## config.mk

```make
export PLATFORM = ihp-sg13g2
export DESIGN_NAME = vga_pattern_sequencer_flat
export DESIGN_NICKNAME = d
export VERILOG_FILES = /design/src/rtl/vga_pattern_sequencer_if.sv /design/src/rtl/vga_pattern_sequencer.sv /design/src/flat_wrapper.sv
export SDC_FILE = /design/constraint.sdc
export NUM_CORES = 1
export LEC_CHECK = 0
export ABC_CLOCK_PERIOD_IN_PS = 3400
export BUFFER_PORTS_ARGS = -buffer_cell sg13g2_buf_2
export CAP_MARGIN = 15
export CORE_MARGIN = 20
export CORE_UTILIZATION = 58
export DETAILED_ROUTE_END_ITERATION = 8
export PLACE_DENSITY_LB_ADDON = 0.3
export SETUP_SLACK_MARGIN = 0.3
export SYNTH_ARGS = -nofsm -noshare
export SYNTH_HDL_FRONTEND = slang
export SYNTH_SLANG_ARGS = --single-unit
```

## constraint.sdc

```tcl
create_clock -name clk -period 3.4 [get_ports clk]
set_clock_uncertainty 0.15 [all_clocks]
set_input_delay 0.34 -clock clk [delete_from_list [all_inputs] [get_ports clk]]
set_output_delay 0.34 -clock clk [all_outputs]
set_load 0.02 [all_outputs]
```

## src/rtl/vga_pattern_sequencer_if.sv

```systemverilog
// Control bundle between the board buttons / sync generator and the pattern sequencer.
// The slave modport is the sequencer side; the master side drives the inputs.
interface vga_pattern_sequencer_if;
  logic       frame_start;
  logic       btn_next;
  logic       btn_mode;
  logic [2:0] pattern_sel;
  logic       pattern_load;
  logic       auto_mode;
  logic       pending;

  modport master (
    output frame_start, btn_next, btn_mode,
    input  pattern_sel, pattern_load, auto_mode, pending
  );

  modport slave (
    input  frame_start, btn_next, btn_mode,
    output pattern_sel, pattern_load, auto_mode, pending
  );
endinterface

```

## src/rtl/vga_pattern_sequencer.sv

```systemverilog
// Selects one of eight VGA test patterns; manual and timed changes are applied
// only on frame_start so a displayed frame never mixes two patterns.
module vga_pattern_sequencer #(
  parameter int FRAMES_PER_PATTERN = 60,
  parameter int DEBOUNCE_CYCLES    = 250000
) (
  input  logic                    clk,
  input  logic                    rst,
  vga_pattern_sequencer_if.slave  bus
);
  localparam int CNT_W = (FRAMES_PER_PATTERN > 1) ? $clog2(FRAMES_PER_PATTERN) : 1;
  localparam int DB_W  = (DEBOUNCE_CYCLES > 1) ? $clog2(DEBOUNCE_CYCLES) : 1;
  localparam logic [CNT_W-1:0] CNT_LAST = CNT_W'(FRAMES_PER_PATTERN - 1);
  localparam logic [DB_W-1:0]  DB_LAST  = DB_W'(DEBOUNCE_CYCLES - 1);

  typedef enum logic {RUN, PEND} state_t;

  logic [1:0] btn_raw;
  logic [1:0] btn_evt;

  assign btn_raw = {bus.btn_mode, bus.btn_next};

  // Per button: 2-flop synchronizer, stability counter, rising-edge press pulse.
  for (genvar gi = 0; gi < 2; gi++) begin : g_btn
    logic            sync1_q, sync2_q, db_q, evt_q;
    logic [DB_W-1:0] cnt_q;

    always_ff @(posedge clk or posedge rst) begin
      if (rst) begin
        sync1_q <= 1'b0;
        sync2_q <= 1'b0;
        db_q    <= 1'b0;
        evt_q   <= 1'b0;
        cnt_q   <= '0;
      end else begin
        sync1_q <= btn_raw[gi];
        sync2_q <= sync1_q;
        evt_q   <= 1'b0;
        if (sync2_q != db_q) begin
          if (cnt_q == DB_LAST) begin
            db_q  <= sync2_q;
            evt_q <= sync2_q;
            cnt_q <= '0;
          end else begin
            cnt_q <= cnt_q + 1'b1;
          end
        end else begin
          cnt_q <= '0;
        end
      end
    end

    assign btn_evt[gi] = evt_q;
  end

  state_t           state_q, state_d;
  logic [2:0]       sel_q, sel_d;
  logic             load_q, load_d;
  logic             auto_q, auto_d;
  logic [CNT_W-1:0] frame_cnt_q, frame_cnt_d;
  logic             expiry, advance;

  always_comb begin
    state_d     = state_q;
    sel_d       = sel_q;
    load_d      = 1'b0;
    auto_d      = auto_q;
    frame_cnt_d = frame_cnt_q;

    expiry  = bus.frame_start && auto_q && (frame_cnt_q == CNT_LAST);
    advance = bus.frame_start && ((state_q == PEND) || expiry);

    case (state_q)
      RUN:     if (btn_evt[0]) state_d = PEND;
      PEND:    if (bus.frame_start) state_d = RUN;
      default: state_d = RUN;
    endcase

    if (advance) begin
      sel_d       = sel_q + 3'd1;
      load_d      = 1'b1;
      frame_cnt_d = '0;
    end else if (bus.frame_start && auto_q && (frame_cnt_q != CNT_LAST)) begin
      frame_cnt_d = frame_cnt_q + 1'b1;
    end

    // A mode toggle restarts the hold interval even when it coincides with an advance.
    if (btn_evt[1]) begin
      auto_d      = ~auto_q;
      frame_cnt_d = '0;
    end
  end

  always_ff @(posedge clk or posedge rst) begin
    if (rst) begin
      state_q     <= RUN;
      sel_q       <= 3'd0;
      load_q      <= 1'b0;
      auto_q      <= 1'b0;
      frame_cnt_q <= '0;
    end else begin
      state_q     <= state_d;
      sel_q       <= sel_d;
      load_q      <= load_d;
      auto_q      <= auto_d;
      frame_cnt_q <= frame_cnt_d;
    end
  end

  assign bus.pattern_sel  = sel_q;
  assign bus.pattern_load = load_q;
  assign bus.auto_mode    = auto_q;
  assign bus.pending      = (state_q == PEND);
endmodule
```

## src/flat_wrapper.sv

```systemverilog
// flat-port wrapper written by rule: the top's interface ports become plain ports
module vga_pattern_sequencer_flat 
#(
  parameter int FRAMES_PER_PATTERN = 60,
  parameter int DEBOUNCE_CYCLES    = 250000
)
  (clk, rst, bus_frame_start, bus_btn_next, bus_btn_mode, bus_pattern_sel, bus_pattern_load, bus_auto_mode, bus_pending);
  vga_pattern_sequencer_if bus_i ();
  input  logic clk;
  input  logic rst;
  input wire logic [$bits(bus_i.frame_start)-1:0] bus_frame_start;
  input wire logic [$bits(bus_i.btn_next)-1:0] bus_btn_next;
  input wire logic [$bits(bus_i.btn_mode)-1:0] bus_btn_mode;
  output wire logic [$bits(bus_i.pattern_sel)-1:0] bus_pattern_sel;
  output wire logic [$bits(bus_i.pattern_load)-1:0] bus_pattern_load;
  output wire logic [$bits(bus_i.auto_mode)-1:0] bus_auto_mode;
  output wire logic [$bits(bus_i.pending)-1:0] bus_pending;
  assign bus_i.frame_start = bus_frame_start;
  assign bus_i.btn_next = bus_btn_next;
  assign bus_i.btn_mode = bus_btn_mode;
  assign bus_pattern_sel = bus_i.pattern_sel;
  assign bus_pattern_load = bus_i.pattern_load;
  assign bus_auto_mode = bus_i.auto_mode;
  assign bus_pending = bus_i.pending;
  vga_pattern_sequencer #(.FRAMES_PER_PATTERN(FRAMES_PER_PATTERN), .DEBOUNCE_CYCLES(DEBOUNCE_CYCLES)) u_core (.clk(clk), .rst(rst), .bus(bus_i));
endmodule
```

==> summary.txt, run 1 <==
Global routing
  – Initial antenna violation count: 0
  – Grt ovf: 0
  – Vias in the first global route: just under 2000
  – GRT Util Overall: 0.0561
  – Largest net degree at the start of global routing: 9
  – First-pass GRT wire length: 11400 µm

Detailed routing
  – Wl on Metal2: approximately 3600 µm
  – 1st-iter DRT viols: between 100 and 150
  – Metal4 wire length: roughly 140 µm
  – # DRC: 0
  – Routed vias: around 1900
  – DRT Wirelength: a little under 7000 µm
  – DR WL Metal3: a little over 3000 µm
  – Final ANT Viol Nets: 0
  – Via density per instance: ~6.5
  – Wire per inst: around 23 µm
  – DRT Pass-1 Iters: 4

Cells and area
  – Fill cell count: 375
  – Number of nets in the layout: between 200 and 300
  – Post-route non-filler standard cell count: just under 300
  – Post-route cell area: 5150 µm²
  – Final antenna diode count: 0
  – Share of cells above drive strength 1: 0.0722
  – Area grow syn2layout: 5.65%

Placed design
  – Placement Cell Area: between 5000 and 6000 µm²
  – Placer congestion estimate: between 0.4 and 0.5
  – Hpwl dp: between 4000 and 5000 µm
  – Place WS: between 1.5 and 2 ns
  – Number of buffers inserted by port buffering: 10
  – Placed Instances: around 280

Yosys
  – Syn nets: between 200 and 300
  – Seq/Total Area, Yosys: 0.563
  – Yosys warnings: 1
  – Post-Syn Area per Cell: around 19 µm²
  – Leading area contributor after synthesis: dfrbpq_1
  – Area fraction of the dominant cell type after synthesis: 0.563
  – Top-count cell post-synth: dfrbpq_1
  – Post-Syn Instances: 263
  – Main area contributors after synthesis: dfrbpq_1 56%, xnor2_1 8.3%, nor2_1 5.1%
  – Main synth FF type: dfrbpq_1
  – Netlist cell types: 27
  – Post-Syn Area: around 4900 µm²
  – Synth cell count leaders: 56 x dfrbpq_1, 34 x nor2_1, 28 x xnor2_1
  – Synth Register Bits: 56

Floorplan
  – Die area: 17300 µm²
  – Well Taps: 0
  – Ports: 11
  – Starting Density: 0.615
  – Die height: about 130 µm
  – Row Count: 23
  – Die W: 132 µm
  – Core ar.: between 7000 and 8000 µm²

Critical path
  – Critical Path Fanout Max: 6
  – Worst Setup SP: u_core.g_btn[1].cnt_q[0]
  – Worst EP required: between 3 and 4 ns
  – Critical path class: flip-flop to flip-flop
  – Worst R2R Start: u_core.g_btn[1].cnt_q[0]
  – Crit path DAT: approximately 1.4 ns
  – CP endpoint kind: flip-flop
  – CP startpoint kind: flip-flop

Clocking
  – Worst skew pair latency: 0.23 ns
  – CTS Buffer Depth: 2
  – # resized after CTS: 0
  – CTS H-tree lvls: 3
  – CTS sink cnt: 56
  – # hold bufs at CTS: 0
  – Post-CTS Repair Setup Buffers: 0
  – CTS tree: done
  – CTS root buffer: buf_4
  – TritonCTS buffer count: 9
  – CTS clk-pin slew, worst paths: 0.05 ns

Power and ir drop
  – Power, Total: 1170 µW
  – Power per cell area: between 200 and 250 nW/µm²
  – Leakage power: between 0.15 and 0.2 µW
  – Peak supply drop: between 1.5 and 2 mV

Timing
  – Rel. slew slack: 0.876
  – Final min period: between 1 and 1.5 ns
  – Fin. Hold Viols: 0
  – Worst-Margin Slew: about 0.31 ns
  – Setup TNS: 0 ns
  – Fin worst setup slack: about 2.0 ns
  – Max-fanout violation count: 0
  – # setup viols final: 0
  – Tcrit/Tclk final: 0.424
  – Fmax achieved: ~700 MHz
  – Final Max Slew Viols: 0
  – RSZ-0062 raised after global routing: no

Min path
  – Hold path start: bus_btn_mode
  – Worst min path class: primary input to flip-flop

Outcome
  – Status: finished clean

Job
  – MaxCap Viol Count: 0
final cells by class:
class	count	area (µm²)	area share
multi-input cells	184	1980	0.385
inverters	16	87.1	0.0169
flip-flops and latches	56	2740	0.532
clock buffers	9	131	0.0254
repair buffers	26	207	0.0401
registers in the layout, summed over array words and instances (netlist names):
signal	cells
u_core.g_btn.evt_q	2
u_core.bus.pending	1
u_core.frame_cnt_q	6
u_core.g_btn.cnt_q	36
u_core.g_btn.sync2_q	2
u_core.g_btn.sync1_q	2
u_core.bus.pattern_load	1
u_core.g_btn.db_q	2
u_core.bus.pattern_sel	3
u_core.bus.auto_mode	1
power by group:
group / switching, µW / internal, µW / total, µW
clock: 130 / 97.7 / 227
combinational: 19.6 / 10.9 / 30.6
sequential: 8.69 / 900 / 908
metrics by stage:
stage / hold WS (ns) / utilization
floorplan: 0.0336 / -
global placement: 0.0344 / 0.633
detailed placement: 0.0342 / 0.633
CTS: 0.0331 / 0.650
global route: 0.0183 / 0.650
finish: 0.0443 / 0.650
cell usage in the layout, fill, tap and decap left out, types with 10 or more instances in the layout:
| cell type | count |
|---|---|
| nand2_1 | 11 |
| buf_1 | 16 |
| nand4_1 | 11 |
| inv_1 | 16 |
| buf_2 | 10 |
| dfrbpq_1 | 56 |
| xor2_1 | 11 |
| nor4_1 | 18 |
| xnor2_1 | 28 |
| nor2_1 | 34 |
| nand3_1 | 14 |
| nor3_1 | 19 |
worst max-delay path: stages (launching register included):
cell and delay [ns]:
dfrbpq_1 0.25, nand4_1 0.27, nor4_2 0.29, buf_1 0.19
mux2_1 0.19
per-layer routing:
layer,GRT usage,part of all wire
Metal2,0.141,0.53
Metal5,0,0
Metal4,0,0.020
Metal3,0.0897,0.45
cells by family (layout without fill, tap and decap cells):
group | after synthesis | in the layout | share of synthesized area
AOI/OAI and AO/OA | 14 | 14 | 0.0286
xor gates and xnor gates | 39 | 39 | 0.116
buffers and inverters | 23 | 51 | 0.0305
DFF | 56 | 56 | 0.563
muxes | 5 | 5 | 0.0186
and+or+nand+nor | 126 | 126 | 0.244
path summary, 6_finish.rpt:
check	slack, ns	to	cells after the start
worst min register to register	0.05	u_core.g_btn[1].sync2_q	0
min in group asynchronous	0.38	u_core.frame_cnt_q[5]	3
max in group asynchronous	2.19	u_core.g_btn[0].cnt_q[3]	5
worst max-delay path	1.96	u_core.g_btn[1].db_q	4
worst max register to register	1.96	u_core.g_btn[1].db_q	4
worst min-delay path	0.04	u_core.g_btn[1].sync1_q	1
Power figures use the tool's default switching activity.
==> run 2, diff against run 1 <==
--- a/config.mk
+++ b/config.mk
@@ -5,11 +5,11 @@
 export SDC_FILE = /design/constraint.sdc
 export NUM_CORES = 1
 export LEC_CHECK = 0
-export ABC_CLOCK_PERIOD_IN_PS = 3400
+export ABC_CLOCK_PERIOD_IN_PS = 1300
 export BUFFER_PORTS_ARGS = -buffer_cell sg13g2_buf_2
 export CAP_MARGIN = 15
 export CORE_MARGIN = 20
-export CORE_UTILIZATION = 58
+export CORE_UTILIZATION = 54
 export DETAILED_ROUTE_END_ITERATION = 8
 export PLACE_DENSITY_LB_ADDON = 0.3
 export SETUP_SLACK_MARGIN = 0.3
==> constraint.sdc (replaced) <==
create_clock -name clk -period 1.3 [get_ports clk]
set_clock_uncertainty 0.15 [all_clocks]
set_input_delay 0.13 -clock clk [delete_from_list [all_inputs] [get_ports clk]]
set_output_delay 0.13 -clock clk [all_outputs]
set_load 0.02 [all_outputs]
==> summary.txt, run 2 (same netlist as run 1, synthesis figures left out) <==
Power and ir drop
  – Clk pwr share: 0.214 (+0.019)
  – Power per cell area: 499 nW/µm² (+120%)
  – Switching Fraction: 0.144 (+0.00834)
  – Power, Total: 3200 µW (+170%)
  – Peak supply drop: 3.22 mV (+100%)
  – Logic gate share of total power: 0.044 (+0.018)
  – Leakage power: 0.185 µW (-5.8%)
  – Switch Pwr: 460 µW (+190%)
  – Power Internal: 2740 µW (+170%)
  – Flop pwr share: 0.741 (-0.038)

Min path
  – Hold depth: 3 (+2)
  – Hold path start: bus_frame_start
  – Worst min path class: primary input to flip-flop
  – Worst Hold Endpoint: u_core.bus.pending

Cells and area
  – Post-route non-filler standard cell count: 365 (+25%)
  – Number of nets in the layout: 365 (+22%)
  – Area grow syn2layout: 31.7%
  – Share of cells above drive strength 1: 0.323 (+0.251)
  – Most flops, register: u_core.g_btn.cnt_q
  – Post-route cell area: 6420 µm² (+25%)
  – Most common cell after layout, fill and taps aside: buf_1
  – Fill cell count: 328 (-13%)
  – Most frequent cells in the layout: 47 x buf_1, 33 x dfrbpq_1, 30 x nor2_1
  – Final antenna diode count: 0 (unchanged)
  – Max reg flops: 36 (unchanged)

Detailed routing
  – Via density per instance: 6.18 (-4.5%)
  – DRT Pass-1 Iters: 4 (unchanged)
  – # DRC: 0 (unchanged)
  – Final ANT Viol Nets: 0 (unchanged)
  – Wire per inst: 24.4 µm (+5.3%)
  – Routed vias: 2256 (+20%)
  – 1st-iter DRT viols: 141 (+10%)
  – DRT Wirelength: 8890 µm (+32%)

Job
  – MaxCap Viol Count: 0 (unchanged)

Critical path
  – Worst EP required: 1.26 ns (-2.11 ns)
  – Critical Path Fanout Max: 5 (-1)
  – Worst R2R Start: u_core.g_btn[1].cnt_q[0]
  – Cell Chain, Critical Path: nand4_1, buf_8, buf_8, buf_16, nor4_2, xnor2_1, nor3_1
  – Critical path class: flip-flop to flip-flop
  – Reg-to-reg slack, setup: 0.04 ns (-1.92 ns)
  – Crit path DAT: 1.21 ns (-0.20 ns)
  – R2R cell count: 7 (+3)
  – Most used cell, CP: buf_8
  – CP startpoint kind: flip-flop
  – Worst path slowest cell: dfrbpq_2
  – Crit-path max cell delay: 0.20 ns (-0.09 ns)
  – CP endpoint kind: flip-flop
  – Reg2Reg Capture Point: u_core.g_btn[1].cnt_q[16]

Clocking
  – CTS H-tree lvls: 3 (unchanged)
  – CTS root buffer: buf_4
  – TritonCTS buffer count: 9 (unchanged)
  – CTS tree: done
  – CTS Buffer Depth: 2 (unchanged)
  – Worst skew pair latency: 0.23 ns (about the same)
  – CTS clk-pin slew, worst paths: 0.05 ns (about the same)
  – CTS sink cnt: 56 (unchanged)

Global routing
  – First-pass GRT wire length: 13400 µm (+18%)
  – Initial antenna violation count: 0 (unchanged)
  – GRT Util Overall: 0.0645 (+0.00845)
  – Vias in the first global route: 2230 (+15%)
  – Largest net degree at the start of global routing: 9 (unchanged)
  – Grt ovf: 0 (unchanged)

Timing
  – Final Max Slew Viols: 0 (unchanged)
  – Fmax achieved: 796 MHz (+15%)
  – Min Hold Slack: 0.0404 ns (-0.00391 ns)
  – Rel. slew slack: 0.872 (-0.00462)
  – Tcrit/Tclk final: 0.966 (+0.543)
  – # setup viols final: 0 (unchanged)
  – Worst-Margin Slew: 0.321 ns (+0.0116 ns)
  – Fin. Hold Viols: 0 (unchanged)
  – Final min period: 1.26 ns (-0.185 ns)
  – Setup TNS: 0 ns (unchanged)
  – RSZ-0062 raised after global routing: yes
  – Max-fanout violation count: 0 (unchanged)

Placed design
  – Hpwl dp: 5000 µm (+0.64%)
  – Number of buffers inserted by port buffering: 10 (unchanged)
  – Placed Instances: 301 (+6.7%)
  – Placement Cell Area: 5260 µm² (+4.7%)
  – Placer congestion estimate: 0.464 (-3.6%)

Floorplan
  – Starting Density: 0.569 (-0.0466)
  – Row Count: 24 (+4.3%)
  – Die area: 18200 µm² (+5.1%)
  – Die W: 135 µm (+2.5%)
  – Core ar.: 8580 µm² (+8.2%)
  – Well Taps: 0 (unchanged)
  – Ports: 11 (unchanged)
  – Die height: 135 µm (+2.5%)

Outcome
  – Status: finished clean
-- run 2: changes by cell type in the layout (fill, tap and decap cells not counted), moves of 6 or more --
| cell | previous run | this run |
|---|---|---|
| dfrbpq_2 | 0 | 23 |
| buf_2 | 10 | 28 |
| buf_1 | 16 | 47 |
| nor4_1 | 18 | 5 |
| dlygate4sd3_1 | 0 | 6 |
| nor3_2 | 0 | 11 |
| buf_8 | 0 | 15 |
| dfrbpq_1 | 56 | 33 |
| nor3_1 | 19 | 8 |
| nor4_2 | 2 | 15 |
-- run 2: cell type report --
type / count / area [µm²] / area share
Inverter: 16 / 88.9 / 0.0138
Timing Repair Buffer: 93 / 1120 / 0.174
Sequential cell: 56 / 2790 / 0.433
Clock buffer: 16 / 181 / 0.0282
Multi-Input combinational cell: 184 / 2250 / 0.351
-- run 2: critical path: cells and delay by family, from the launching register on --
kind,cells,cell delay [ns]
AND/OR/NAND/NOR,3,0.40
buffers and inverters,3,0.28
flip-flops,1,0.20
XOR/XNOR,1,0.11
-- run 2: layer usage --
metal   track usage  routed length, µm  vias to the layer above
Metal1            -                  -                     1169
Metal2        0.171               4880                     1020
Metal3       0.0957               3580                       67
Metal4      0.00105                431                        0
Metal5            0                  0                        -
-- run 2: through the flow --
step / utilization / setup slack [ns]
2_1_floorplan: - / 0.0886
3_3_place_gp: 0.613 / 0.0652
3_5_place_dp: 0.613 / 0.0374
4_1_cts: 0.706 / 0.0720
5_1_grt: 0.749 / -0.0227
6_report: 0.749 / 0.0437
-- run 2: repair_timing --
action                                 CTS  global route
resized for setup                       62            30
endpoints found under the hold margin    4             4
setup buffers                           23            19
gates cloned                             0             0
hold buffers                             5             1
pin swaps                               40            40
setup endpoints to repair               38            45
-- run 2: worst max-delay path by stage --
stage                              start                        end  slack [ns]
2_1_floorplan   u_core.g_btn[0].cnt_q[0]  u_core.g_btn[0].cnt_q[17]        0.09
3_3_place_gp    u_core.g_btn[0].cnt_q[3]  u_core.g_btn[0].cnt_q[13]        0.07
3_5_place_dp    u_core.g_btn[0].cnt_q[3]  u_core.g_btn[0].cnt_q[12]        0.04
4_1_cts        u_core.g_btn[0].cnt_q[10]  u_core.g_btn[0].cnt_q[17]        0.07
5_1_grt        u_core.g_btn[1].cnt_q[14]  u_core.g_btn[1].cnt_q[15]       -0.02
6_report        u_core.g_btn[1].cnt_q[0]  u_core.g_btn[1].cnt_q[16]        0.04
-- run 2: power groups by stage --
stage	registers, µW	clock network, µW	logic (µW)
2_1_floorplan	2410	0	48.2
3_3_place_gp	2410	0	85.4
3_5_place_dp	2410	0	88.0
4_1_cts	2370	705	119
5_1_grt	2370	768	153
6_report	2370	686	142
